File: src/rtl/rs_codeword_serializer_if.sv
//==============================================================================
// Module      : rs_codeword_serializer_if
// Description : Bus bundle between the RS(255,239) encoder side and the
//               codeword serializer. The master drives message bytes and the
//               encoder parity snapshot. The slave returns the serialized
//               codeword stream and the flow-control and status flags.
// Revision    : 1.0 - initial release
//==============================================================================
`default_nettype none

interface rs_codeword_serializer_if #(
    parameter int NPAR = 16,
    parameter int W    = 8
);
    logic [W-1:0]      in_data;
    logic              in_valid;
    logic [NPAR*W-1:0] par_in;
    logic              in_busy;
    logic              enc_clr;
    logic [W-1:0]      out_data;
    logic              out_valid;
    logic              out_sop;
    logic              out_eop;
    logic [7:0]        cnt;
    logic              ovf_err;

    modport master (
        output in_data, in_valid, par_in,
        input  in_busy, enc_clr, out_data, out_valid, out_sop, out_eop, cnt, ovf_err
    );

    modport slave (
        input  in_data, in_valid, par_in,
        output in_busy, enc_clr, out_data, out_valid, out_sop, out_eop, cnt, ovf_err
    );
endinterface

`default_nettype wire

File: src/rtl/rs_codeword_serializer.sv
//==============================================================================
// Module      : rs_codeword_serializer
// Description : Forwards K message bytes to a registered output stream with a
//               one-cycle latency. After the K-th byte, it snapshots the NPAR
//               encoder parity bytes and shifts them out highest first
//               (q[NPAR-1] .. q0). This forms one contiguous codeword with SOP
//               and EOP markers. In the same cycle it issues a one-cycle clear
//               to the encoder, so the next block starts with zero parity.
//               cnt is 8 bits wide, so K must be no larger than 256.
// Revision    : 1.0 - initial release
//==============================================================================
`default_nettype none

module rs_codeword_serializer #(
    parameter int K    = 239,
    parameter int NPAR = 16,
    parameter int W    = 8
) (
    input  logic                    clk,
    input  logic                    rst,
    rs_codeword_serializer_if.slave bus
);

    localparam int         PW        = (NPAR > 1) ? $clog2(NPAR) : 1;
    localparam logic [7:0] LAST_CNT  = 8'(K - 1);
    localparam logic [PW-1:0] LAST_PIDX = PW'(NPAR - 1);

    typedef enum logic [0:0] {
        S_MSG = 1'b0,
        S_PAR = 1'b1
    } state_t;

    state_t          state_q, state_d;
    logic [7:0]      cnt_q, cnt_d;
    logic [PW-1:0]   pidx_q, pidx_d;
    logic [W-1:0]    shadow_q [NPAR];
    logic [W-1:0]    shadow_d [NPAR];
    logic [W-1:0]    out_data_q, out_data_d;
    logic            out_valid_q, out_valid_d;
    logic            sop_q, sop_d;
    logic            eop_q, eop_d;
    logic            ovf_q, ovf_d;

    logic [W-1:0]    w_par_byte [NPAR];
    logic [PW-1:0]   w_rev_idx;
    logic [W-1:0]    w_emit_byte;
    logic            w_enc_clr;

    // Split the flat parity bus into per-register bytes; byte i is encoder q_i.
    for (genvar gi = 0; gi < NPAR; gi++) begin : g_par_unpack
        assign w_par_byte[gi] = bus.par_in[gi*W +: W];
    end

    // Emission runs from q[NPAR-1] down to q0.
    assign w_rev_idx = LAST_PIDX - pidx_q;

    // The first parity beat comes straight from the encoder, because the
    // shadow copy is only written at the end of that cycle. Later beats come
    // from the shadow, since the encoder has already been cleared by then.
    assign w_emit_byte = (pidx_q == '0) ? w_par_byte[NPAR-1] : shadow_q[w_rev_idx];

    // State, counters, shadow parity and registered outputs.
    always_ff @(posedge clk) begin
        if (rst) begin
            state_q     <= S_MSG;
            cnt_q       <= '0;
            pidx_q      <= '0;
            out_data_q  <= '0;
            out_valid_q <= 1'b0;
            sop_q       <= 1'b0;
            eop_q       <= 1'b0;
            ovf_q       <= 1'b0;
            for (int i = 0; i < NPAR; i++) begin
                shadow_q[i] <= '0;
            end
        end else begin
            state_q     <= state_d;
            cnt_q       <= cnt_d;
            pidx_q      <= pidx_d;
            out_data_q  <= out_data_d;
            out_valid_q <= out_valid_d;
            sop_q       <= sop_d;
            eop_q       <= eop_d;
            ovf_q       <= ovf_d;
            for (int i = 0; i < NPAR; i++) begin
                shadow_q[i] <= shadow_d[i];
            end
        end
    end

    // Next-state and output decode for message pass-through and parity shift-out.
    always_comb begin
        state_d     = state_q;
        cnt_d       = cnt_q;
        pidx_d      = pidx_q;
        shadow_d    = shadow_q;
        out_data_d  = out_data_q;
        out_valid_d = 1'b0;
        sop_d       = 1'b0;
        eop_d       = 1'b0;
        ovf_d       = ovf_q;
        w_enc_clr   = 1'b0;

        case (state_q)
            S_MSG: begin
                if (bus.in_valid) begin
                    out_data_d  = bus.in_data;
                    out_valid_d = 1'b1;
                    sop_d       = (cnt_q == 8'd0);
                    if (cnt_q == LAST_CNT) begin
                        cnt_d   = '0;
                        state_d = S_PAR;
                    end else begin
                        cnt_d   = cnt_q + 8'd1;
                    end
                end
            end

            S_PAR: begin
                out_data_d  = w_emit_byte;
                out_valid_d = 1'b1;
                if (pidx_q == '0) begin
                    // The parity is final now; snapshot it and clear the encoder.
                    w_enc_clr = 1'b1;
                    shadow_d  = w_par_byte;
                end
                if (pidx_q == LAST_PIDX) begin
                    eop_d   = 1'b1;
                    pidx_d  = '0;
                    state_d = S_MSG;
                end else begin
                    pidx_d  = pidx_q + 1'b1;
                end
                // Bytes offered while busy are dropped and flagged.
                if (bus.in_valid) begin
                    ovf_d = 1'b1;
                end
            end

            default: begin
                state_d = S_MSG;
            end
        endcase
    end

    assign bus.in_busy   = (state_q == S_PAR);
    assign bus.enc_clr   = w_enc_clr;
    assign bus.out_data  = out_data_q;
    assign bus.out_valid = out_valid_q;
    assign bus.out_sop   = sop_q;
    assign bus.out_eop   = eop_q;
    assign bus.cnt       = cnt_q;
    assign bus.ovf_err   = ovf_q;

endmodule

`default_nettype wire

File: src/flat_wrapper.sv
// flat-port wrapper written by rule: the top's interface ports become plain ports
module rs_codeword_serializer_flat 
#(
    parameter int K    = 239,
    parameter int NPAR = 16,
    parameter int W    = 8
)
  (clk, rst, bus_in_data, bus_in_valid, bus_par_in, bus_in_busy, bus_enc_clr, bus_out_data, bus_out_valid, bus_out_sop, bus_out_eop, bus_cnt, bus_ovf_err);
  rs_codeword_serializer_if #(.NPAR(NPAR), .W(W)) bus_i ();
  input  logic clk;
  input  logic rst;
  input wire logic [$bits(bus_i.in_data)-1:0] bus_in_data;
  input wire logic [$bits(bus_i.in_valid)-1:0] bus_in_valid;
  input wire logic [$bits(bus_i.par_in)-1:0] bus_par_in;
  output wire logic [$bits(bus_i.in_busy)-1:0] bus_in_busy;
  output wire logic [$bits(bus_i.enc_clr)-1:0] bus_enc_clr;
  output wire logic [$bits(bus_i.out_data)-1:0] bus_out_data;
  output wire logic [$bits(bus_i.out_valid)-1:0] bus_out_valid;
  output wire logic [$bits(bus_i.out_sop)-1:0] bus_out_sop;
  output wire logic [$bits(bus_i.out_eop)-1:0] bus_out_eop;
  output wire logic [$bits(bus_i.cnt)-1:0] bus_cnt;
  output wire logic [$bits(bus_i.ovf_err)-1:0] bus_ovf_err;
  assign bus_i.in_data = bus_in_data;
  assign bus_i.in_valid = bus_in_valid;
  assign bus_i.par_in = bus_par_in;
  assign bus_in_busy = bus_i.in_busy;
  assign bus_enc_clr = bus_i.enc_clr;
  assign bus_out_data = bus_i.out_data;
  assign bus_out_valid = bus_i.out_valid;
  assign bus_out_sop = bus_i.out_sop;
  assign bus_out_eop = bus_i.out_eop;
  assign bus_cnt = bus_i.cnt;
  assign bus_ovf_err = bus_i.ovf_err;
  rs_codeword_serializer #(.K(K), .NPAR(NPAR), .W(W)) u_core (.clk(clk), .rst(rst), .bus(bus_i));
endmodule
File: config.mk
export PLATFORM = asap7
export DESIGN_NAME = rs_codeword_serializer_flat
export DESIGN_NICKNAME = d
export VERILOG_FILES = /design/src/rtl/rs_codeword_serializer_if.sv /design/src/rtl/rs_codeword_serializer.sv /design/src/flat_wrapper.sv
export SDC_FILE = /design/constraint.sdc
export NUM_CORES = 1
export LEC_CHECK = 0
export ABC_AREA = 1
export BUFFER_PORTS_ARGS = -buffer_cell BUFx4_ASAP7_75t_R
export CAP_MARGIN = 40
export CORE_MARGIN = 1.2
export CORE_UTILIZATION = 57
export CORNER = TC
export CTS_CLUSTER_SIZE = 24
export DETAILED_ROUTE_END_ITERATION = 16
export PLACE_DENSITY = 0.81
export SYNTH_ARGS = -nofsm -noshare
export SYNTH_HDL_FRONTEND = slang
export SYNTH_SLANG_ARGS = --single-unit
File: constraint.sdc
# times in ps, capacitances in fF
create_clock -name clk -period 290 [get_ports clk]
set_input_delay 29 -clock clk [delete_from_list [all_inputs] [get_ports clk]]
set_output_delay 29 -clock clk [all_outputs]
set_load 2 [all_outputs]
==> results.json, run 1 <==
{
  "synthesis.area_um2": 119,
  "synthArstFlopShare": 0,
  "slew_headroom": 0.421,
  "drc": 0,
  "synth-simple-area-share": 0.164,
  "fin_tns_setup_ps": -181,
  "power_density_nw_per_um2": 8890,
  "routed-wl-m3_mm": 1.39,
  "hp-class": "in2reg",
  "wl_mm": 2.80,
  "core_area_um2": 202,
  "fill_cells": 882,
  "ir_drop_uv": 4250,
  "die_area_um2": 284,
  "placed_area_um2": 135,
  "synth_ff_type": "DFFHQNx1",
  "status": "finished, violations left",
  "synth_most_common_cell": "AOI21x1",
  "synth_top_area_share": 0.374,
  "hold_violations": 0,
  "r2r_end": "u_core.shadow_q[108]",
  "path_cells": "AND2x4, AND3x4, NAND2x2, BUFx6f, BUFx3, BUFx10, BUFx6f, AOI21x1",
  "cp_max_fo": 72,
  "fmax_mhz": 3240,
  "cp-start-kind": "register",
  "synth_adder_area_share": 0,
  "synthCells": 923,
  "nets": 1467,
  "netSwitchingFraction": 0.230,
  "rsz0062_at_grt": "yes",
  "grt_max_degree": 86,
  "report.final.setup_viol": 21,
  "cts_tree": "done",
  "worst_path_max_delay_cell": "DFFHQNx1",
  "top_layer_used": "M5",
  "synth_compound_area_frac": 0.366,
  "die_w_um": 16.9,
  "diodes": 0,
  "syn_nets": 1062,
  "dieHeight_um": 16.9,
  "dr.pass1.iters": 4,
  "drv_cap": 0,
  "worstReg2RegStart": "u_core.pidx_q[3]",
  "fin_crit_sh": 1.06,
  "rrSetupSlack_ps": -18,
  "tightest_slew_ps": 185,
  "failed_checks": "negative setup slack",
  "min_from": "rst",
  "ys_seq_elements": 153,
  "internal_power_mw": 1.11,
  "grt_util_all_layers": 0.120,
  "cellLeakagePower_nw": 167,
  "hold_ws_ps": 5.21,
  "holdPathEnd": "u_core.shadow_q[75]",
  "viasPerCell": 6.50,
  "boundaryPins": 161,
  "arrival_ps": 377,
  "yosys-top-cells-count": "AOI21x1, DFFHQNx1, OAI21x1, INVx1, NOR2x1",
  "synth_comb_area_leader": "compound AO/OA/AOI/OAI gates",
  "ant_nets": 0,
  "path_clk_slew_ps": 17,
  "wl_m2_mm": 1.03,
  "drive_gt1_frac": 0.479,
  "crit_top_cell": "BUFx6f",
  "h-tree-depth": 4,
  "yosys_warnings": 1,
  "synthTopCellsByArea": "DFFHQNx1, AOI21x1, OAI21x1, OA21x2, NOR2x1",
  "reg2reg_depth": 8,
  "cpPeakStageDelay_ps": 58,
  "grt_overflow": 0,
  "rows": 52,
  "critPathTopFamily": "buffers and inverters",
  "pwr-share-comb": 0.121,
  "cts_inserted_buffers": 17,
  "pwr-share-seq": 0.438,
  "wl_m4_um": 251,
  "synthXorXnorAreaFrac": 0.00269,
  "period_minus_slack_ps": 308,
  "post-dp-hpwl_mm": 1.82,
  "dp_cells": 1146,
  "routedWlPerCell_um": 1.94,
  "avgSynthCellArea_um2": 0.129,
  "cp.buffers_inverters": 4,
  "ctsLongestPathBuffers": 2,
  "grt_pass1_vias": 8931,
  "power.switching_mw": 0.332,
  "pwr-share-clk": 0.441,
  "port_buffers": 160,
  "yosysSeqAreaShare": 0.374,
  "vias": 9398,
  "grt_pass1_wl_mm": 4.37,
  "holdPathStages": 4,
  "end_kind": "register",
  "start_util": 0.591,
  "final_cells": 1445,
  "syn_to_final_growth_pct": 36.4,
  "final_cell_area_um2": 163,
  "first_iter_violations": 200,
  "cts.sinks": 153,
  "cp.required_ps": 359,
  "globalplace.congestion": 0.577,
  "yosysTopAreaCell": "DFFHQNx1",
  "fin_worst_skew_ps": 5.73,
  "yosysUniqueCellTypes": 28,
  "path_class": "reg2reg",
  "clk_latency_ps": 85,
  "timing.final.ws_setup_ps": -18.4,
  "finalMaxSlewViolations": 0,
  "root_buffer": "BUFx4"
}
through the flow:
| step | worst slack (ps) | util | power, mW |
|---|---|---|---|
| 4_1_cts | 0.117 | 0.790 | 1.44 |
| 3_5_place_dp | 14.1 | 0.672 | 0.768 |
| 5_1_grt | -14.3 | 0.806 | 1.47 |
| 3_3_place_gp | 17.9 | 0.672 | 0.768 |
| 2_1_floorplan | 4.14 | - | 0.702 |
| 6_report | -18.4 | 0.806 | 1.44 |
logic make-up (layout without fill, tap and decap cells):
logic type / count (synthesis) / in the layout
AOI/OAI and AO/OA: 387 / 387
and+or+nand+nor: 218 / 218
buffers and inverters: 163 / 581
DFF: 153 / 153
xor gates and xnor gates: 2 / 2
cells in the final DEF, fill, tap and decap left out, drive strengths merged:
cell	n
NOR3	1
AO21	20
NOR2	62
OAI21	144
AND3	12
INV	98
OR3	1
OR4	1
AND5	1
AND2	44
CKINVDC	1
OA21	61
DFFHQN	153
NAND3	1
XOR2	2
OA211	1
AND4	2
AOI21	161
OR2	31
NAND2	62
BUF	482
worst max-delay path by stage:
stage / from / to / slack [ps] / cells past startpoint
6_report: u_core.pidx_q[3] / u_core.shadow_q[108] / -18 / 8
4_1_cts: u_core.pidx_q[3] / bus_enc_clr / 0.1 / 6
3_3_place_gp: u_core.pidx_q[0] / u_core.bus.out_data[6] / 18 / 8
3_5_place_dp: u_core.pidx_q[0] / u_core.bus.out_data[6] / 14 / 8
5_1_grt: u_core.pidx_q[3] / u_core.shadow_q[64] / -14 / 7
2_1_floorplan: u_core.pidx_q[3] / bus_enc_clr / 4 / 9
state kept, by name (all words and copies together), names as in the netlist:
| register | cells |
|---|---|
| u_core.shadow_q | 128 |
| u_core.bus.cnt | 8 |
| u_core.pidx_q | 4 |
| u_core.bus.in_busy | 1 |
| u_core.bus.out_valid | 1 |
| u_core.bus.out_sop | 1 |
| u_core.bus.ovf_err | 1 |
| u_core.bus.out_data | 8 |
| u_core.bus.out_eop | 1 |
worst register-to-register path, stage by stage, from the launching register on:
cell	delay, ps
DFFHQNx1	58
AND2x4	25
AND3x4	27
NAND2x2	11
BUFx6f	20
BUFx3	18
BUFx10	31
BUFx6f	91
AOI21x1	13
area by class of cell:
type | instances | area (µm²) | share of cell area
clock buffer | 23 | 4.94 | 0.0304
sequential | 153 | 44.6 | 0.275
inverter | 90 | 4.04 | 0.0248
tap | 104 | 3.03 | 0.0187
timing repair buffer | 459 | 40.7 | 0.250
multi-input combinational | 607 | 64.1 | 0.394
clock inverter | 9 | 1.09 | 0.00673
layer usage:
metal  global-route usage  vias up
M3                  0.235      472
M4                 0.0374       97
M5                 0.0398        0
M2                  0.271     4990
M6                      0        0
M1                      -     3839
M7                      0        -
power groups by stage:
stage          clock network (mW)  logic [mW]  registers, mW
2_1_floorplan                   0      0.0489          0.653
4_1_cts                     0.640       0.167          0.633
6_report                    0.638       0.175          0.632
3_3_place_gp                    0       0.114          0.654
3_5_place_dp                    0       0.114          0.654
5_1_grt                     0.657       0.182          0.631
repair_timing:
| action | CTS | global route |
|---|---|---|
| hold endpoints to repair | 137 | 19 |
| setup buffers | 5 | 2 |
| gates resized for setup | 1 | 24 |
| cloned | 0 | 1 |
| pin swaps | 0 | 8 |
| endpoints found under the setup margin | 2 | 28 |
| hold buffers | 238 | 21 |
Power figures use the tool's default switching activity.
==> run 2: changes to the inputs <==
Settings changed: CORE_UTILIZATION 57 to 45, PLACE_DENSITY 0.81 to 0.67.
==> run 2 against run 1 <==
Compared with the run above:
- the run now ends clean
- sequential power is essentially flat
- cell count grew 1.4%
- total power grew 3.7%
- register-to-register slack gained 22 ps
- first-iteration DRC count grew 0.50%
- non-clock buffer count grew 7
- combinational power is essentially flat
- core utilization shrank 17 points
- final area grew 0.46%
- maximum frequency grew 7.6%
- setup slack gained 22 ps
- critical path type unchanged
- highest routed layer unchanged
==> results.json, run 2 (synthesized netlist as in run 1, its figures left out) <==
{
  "status": "finished, final reports clean",
  "dr.pass1.iters": 3,
  "h-tree-depth": 4,
  "pre_cts_slack_ps": 26.2,
  "drv_cap": 0,
  "hold_violations": 0,
  "fin_crit_sh": 0.988,
  "largest_register": "u_core.shadow_q",
  "fmax_mhz": 3490,
  "path_depth": 8,
  "finalMaxSlewViolations": 0,
  "drc": 0,
  "grt_use_m3": 0.179,
  "dieHeight_um": 18.7,
  "cts_inserted_buffers": 17,
  "clk_latency_ps": 87,
  "worst_path_max_delay_cell": "DFFHQNx3",
  "drive_gt1_frac": 0.477,
  "start_util": 0.462,
  "holdPathStages": 4,
  "cellLeakagePower_nw": 166,
  "power_density_nw_per_um2": 9180,
  "grt_busiest_layer": "M2",
  "arrival_ps": 357,
  "cp.required_ps": 360,
  "ir_drop_uv": 7770,
  "end_kind": "register",
  "cp_max_fo": 49,
  "hp-class": "in2reg",
  "rows": 59,
  "period_minus_slack_ps": 287,
  "first_iter_violations": 201,
  "die_w_um": 18.7,
  "fin_worst_skew_ps": 7.03,
  "globalplace.congestion": 0.544,
  "boundaryPins": 161,
  "root_buffer": "BUFx4",
  "ctsLongestPathBuffers": 2,
  "tightest_slew_ps": 121,
  "viasPerCell": 6.33,
  "report.final.setup_viol": 0,
  "ant_nets": 0,
  "path_clk_slew_ps": 17,
  "routedWlPerCell_um": 1.86,
  "core_area_um2": 258,
  "grt_pass1_wl_mm": 4.34,
  "post-route-util": 0.633,
  "grt_pass1_vias": 8796,
  "cpPeakStageDelay_ps": 71,
  "die_area_um2": 349,
  "layout_commonest_cell": "BUFx2",
  "most-common-layout-cells": "BUFx2, AOI21x1, BUFx4, DFFHQNx1, OAI21x1",
  "rsz0062_at_grt": "no",
  "cts.sinks": 153,
  "final_cells": 1465,
  "critPathTopFamily": "simple AND/OR/NAND/NOR gates",
  "slew_headroom": 0.623,
  "syn_to_final_growth_pct": 37.0,
  "path_class": "reg2reg",
  "vias": 9280,
  "cts_tree": "done",
  "crit_top_cell": "OAI21x1",
  "diodes": 0,
  "post-dp-hpwl_mm": 1.94,
  "grt_util_all_layers": 0.0961,
  "dp_cells": 1162,
  "reg2reg_depth": 8,
  "fin_tns_setup_ps": 0,
  "timing.final.ws_setup_ps": 3.42,
  "grtUsagem2": 0.235,
  "nets": 1474,
  "cp-start-kind": "register",
  "grt_overflow": 0,
  "wl_mm": 2.73,
  "grt_max_degree": 54,
  "largest_register_ff_count": 128,
  "fill_cells": 1330,
  "grtUsagem4": 0.0316,
  "port_buffers": 160,
  "cp.buffers_inverters": 2,
  "path_cells": "BUFx3, BUFx6f, AND2x2, NOR2x1, OAI21x1, NAND2x1, OAI21x1, AOI21x1"
}
## run 2: changes by cell type in the layout (fill, tap and decap cells not counted), sizes merged
| cell | delta |
|---|---|
| INV | -2 |
| BUF | +6 |
| CKINVDC | +2 |
## run 2: layer usage
metal,vias to the layer above,part of all wire,routed length [µm]
M1,3852,-,-
M2,4961,0.42,1150
M3,374,0.46,1250
M4,93,0.081,220
M5,0,0.038,104
M6,0,0,0
M7,-,0,0
## run 2: through the flow
step	hold WS, ps	instance area, µm²	power [mW]
after floorplan	35.3	119	0.702
after CTS	-25.8	162	1.50
after detailed placement	52.2	136	0.768
after global routing	0.140	163	1.53
after global placement	51.7	136	0.769
final	0.962	163	1.50
## run 2: what timing repair did
item,in CTS,in global routing
hold endpoints to repair,136,23
setup buffers,6,0
pin swaps,1,2
resized for setup,4,1
hold buffers,242,25
setup endpoints to repair,2,4
## run 2: cell type report
class | instances | area, µm² | area share
Clock buffer | 22 | 5.32 | 0.0326
Multi-Input combinational cell | 607 | 63.6 | 0.389
Inverter | 90 | 4.02 | 0.0246
Sequential cell | 153 | 44.7 | 0.274
Clock inverter | 9 | 1.63 | 0.0100
Timing Repair Buffer | 466 | 40.6 | 0.249
Tap cell | 118 | 3.44 | 0.0211
## run 2: worst min-delay path, stage by stage
cell and delay (ps):
BUFx4 22, AO21x1 21, NOR2x1 15, AOI21x1 12
## run 2: final timing paths
path                       startpoint                      to  slack (ps)
setup / recovery     u_core.pidx_q[0]  u_core.bus.out_data[6]           3
hold / removal         bus_in_data[4]  u_core.bus.out_data[4]           1
setup reg to reg     u_core.pidx_q[0]  u_core.bus.out_data[6]           3
hold reg to reg   u_core.shadow_q[42]     u_core.shadow_q[42]          52
## run 2: where the power goes
group	internal [mW]	total (mW)	switching, mW
clock	0.414	0.695	0.281
combinational	0.108	0.173	0.0641
sequential	0.628	0.631	0.00263
total	1.15	1.50	0.348
==> run 3: changes to the inputs <==
Settings changed: SETUP_SLACK_MARGIN set to 15.0.
==> run 3 against run 2 <==
Compared with the run above:
- the flow now finishes with violations (negative setup slack)
- final area is 0.45% higher
- sequential share of layout area is 0.12 points lower
- setup slack worse by 7.8 ps
- count of clock-buffer cells in the layout is 3 higher
- sequential power hardly changed
==> results.json, run 3 (synthesized netlist as in run 1, its figures left out) <==
{
  "status": "finished, violations left",
  "failed_checks": "negative setup slack",
  "final_cells": 1465,
  "drive_gt1_frac": 0.483,
  "fmax_mhz": 3400,
  "rsz0062_at_grt": "yes",
  "arrival_ps": 366,
  "diodes": 0,
  "worstReg2RegStart": "u_core.pidx_q[2]",
  "ant_nets": 0,
  "tightest_slew_ps": 158,
  "total_power_mw": 1.49,
  "core_area_um2": 258,
  "rows": 59,
  "largest_register": "u_core.shadow_q",
  "grt_pass1_vias": 8737,
  "end_kind": "register",
  "dr.pass1.iters": 4,
  "boundaryPins": 161,
  "layout_commonest_cell": "BUFx2",
  "cp_max_fo": 86,
  "pwr-share-clk": 0.460,
  "crit_path_end": "u_core.shadow_q[81]",
  "grt_overflow": 0,
  "clk_latency_ps": 87,
  "slew_headroom": 0.505,
  "fin_crit_sh": 1.02,
  "grt_util_all_layers": 0.0977,
  "h-tree-depth": 4,
  "routedWlPerCell_um": 1.94,
  "syn_to_final_growth_pct": 37.6,
  "dp_cells": 1157,
  "finalMaxSlewViolations": 0,
  "ctsLongestPathBuffers": 2,
  "cp.buffers_inverters": 2,
  "rrSetupSlack_ps": -4,
  "grt_pass1_wl_mm": 4.38,
  "nets": 1473,
  "startpoint": "u_core.pidx_q[2]",
  "path_cells": "AND2x4, AND3x4, NAND2x2, BUFx3, BUFx24, AOI21x1, OA21x2",
  "start_util": 0.462,
  "root_buffer": "BUFx4",
  "holdPathStages": 4,
  "critPathTopFamily": "simple AND/OR/NAND/NOR gates",
  "cts.sinks": 153,
  "vias": 9320,
  "cp.required_ps": 362,
  "ir_drop_uv": 6060,
  "post-dp-hpwl_mm": 1.95,
  "worst_path_max_delay_cell": "DFFHQNx1",
  "grt_max_degree": 87,
  "cellLeakagePower_nw": 168,
  "first_iter_violations": 147,
  "drv_cap": 0,
  "timing.final.ws_setup_ps": -4.35,
  "cp-start-kind": "register",
  "power.switching_mw": 0.335,
  "die_area_um2": 349,
  "pwr-share-seq": 0.423,
  "hp-class": "in2reg",
  "viasPerCell": 6.36,
  "hold_ws_ps": 2.59,
  "internal_power_mw": 1.16,
  "path_depth": 7,
  "fin_worst_skew_ps": 6.42,
  "path_clk_slew_ps": 16,
  "cts_inserted_buffers": 17,
  "period_minus_slack_ps": 294,
  "cts_tree": "done",
  "most-common-layout-cells": "BUFx2, AOI21x1, BUFx4, DFFHQNx1, OAI21x1",
  "report.final.setup_viol": 4,
  "netSwitchingFraction": 0.224,
  "reg2reg_depth": 7,
  "power_density_nw_per_um2": 9110,
  "r2r_end": "u_core.shadow_q[81]",
  "fin_tns_setup_ps": -6.89,
  "largest_register_ff_count": 128,
  "cpPeakStageDelay_ps": 58,
  "port_buffers": 160,
  "drc": 0,
  "path_class": "reg2reg",
  "die_w_um": 18.7,
  "dieHeight_um": 18.7,
  "globalplace.congestion": 0.546,
  "wl_mm": 2.84,
  "pwr-share-comb": 0.117,
  "hold_violations": 0
}
## run 3: cell types whose count changed in the layout (fill, tap and decap cells not counted), moves of 2 or more
cell | before | now
NAND2x1 | 61 | 56
INVx5 | 0 | 2
BUFx8 | 0 | 2
BUFx10 | 18 | 20
BUFx16f | 0 | 2
BUFx6f | 16 | 9
NAND2x2 | 1 | 6
INVx6 | 3 | 1
## run 3: power by group through the flow
stage	combinational, mW	sequential [mW]	clock, mW
4_1_cts	0.169	0.633	0.692
3_3_place_gp	0.116	0.654	0
6_report	0.175	0.632	0.688
3_5_place_dp	0.116	0.654	0
2_1_floorplan	0.0489	0.653	0
5_1_grt	0.183	0.631	0.711
## run 3: how the worst min path moves through the flow
| stage | start | endpoint | slack [ps] |
|---|---|---|---|
| 2_1_floorplan | bus_par_in[31] | u_core.shadow_q[103] | 35 |
| 3_3_place_gp | u_core.shadow_q[105] | u_core.shadow_q[105] | 52 |
| 3_5_place_dp | u_core.shadow_q[77] | u_core.shadow_q[77] | 52 |
| 4_1_cts | bus_par_in[89] | u_core.shadow_q[33] | -25 |
| 5_1_grt | bus_in_data[2] | u_core.bus.out_data[2] | 0.3 |
| 6_report | bus_in_data[2] | u_core.bus.out_data[2] | 3 |
## run 3: what timing repair did
| item | in CTS | in global routing |
|---|---|---|
| pin swaps | 2 | 24 |
| endpoints found under the setup margin | 2 | 30 |
| endpoints found under the hold margin | 138 | 37 |
| setup buffers | 7 | 1 |
| cloned | 0 | 2 |
| resized for setup | 3 | 21 |
| hold buffers | 240 | 26 |
## run 3: area by class of cell
class | instances | area [µm²]
Inverter | 90 | 4.05
Tap cell | 118 | 3.44
Fill cell | 1338 | 94.1
Multi-Input combinational cell | 607 | 64.1
Timing Repair Buffer | 465 | 41.0
Sequential cell | 153 | 44.7
Clock inverter | 7 | 1.14
Clock buffer | 25 | 5.58
## run 3: metrics by stage
stage	area, µm²	setup WS (ps)	utilization
CTS	161	6.28	0.622
floorplan	119	15.2	-
global route	164	-3.89	0.635
global placement	136	22.5	0.526
detailed placement	136	19.2	0.526
finish	164	-4.35	0.635
## run 3: per-layer routing
metal  wire length (µm)  global-route usage
M7                    0                   0
M6                    0                   0
M5                  113              0.0278
M4                  221              0.0311
M3                 1320               0.185
M2                 1180               0.235
## run 3: worst min-delay path, delay by kind of cell
kind / cells / cell delay, ps
and+or+nand+nor: 1 / 16
AOI/OAI and AO/OA: 2 / 33
buffers and inverters: 1 / 22
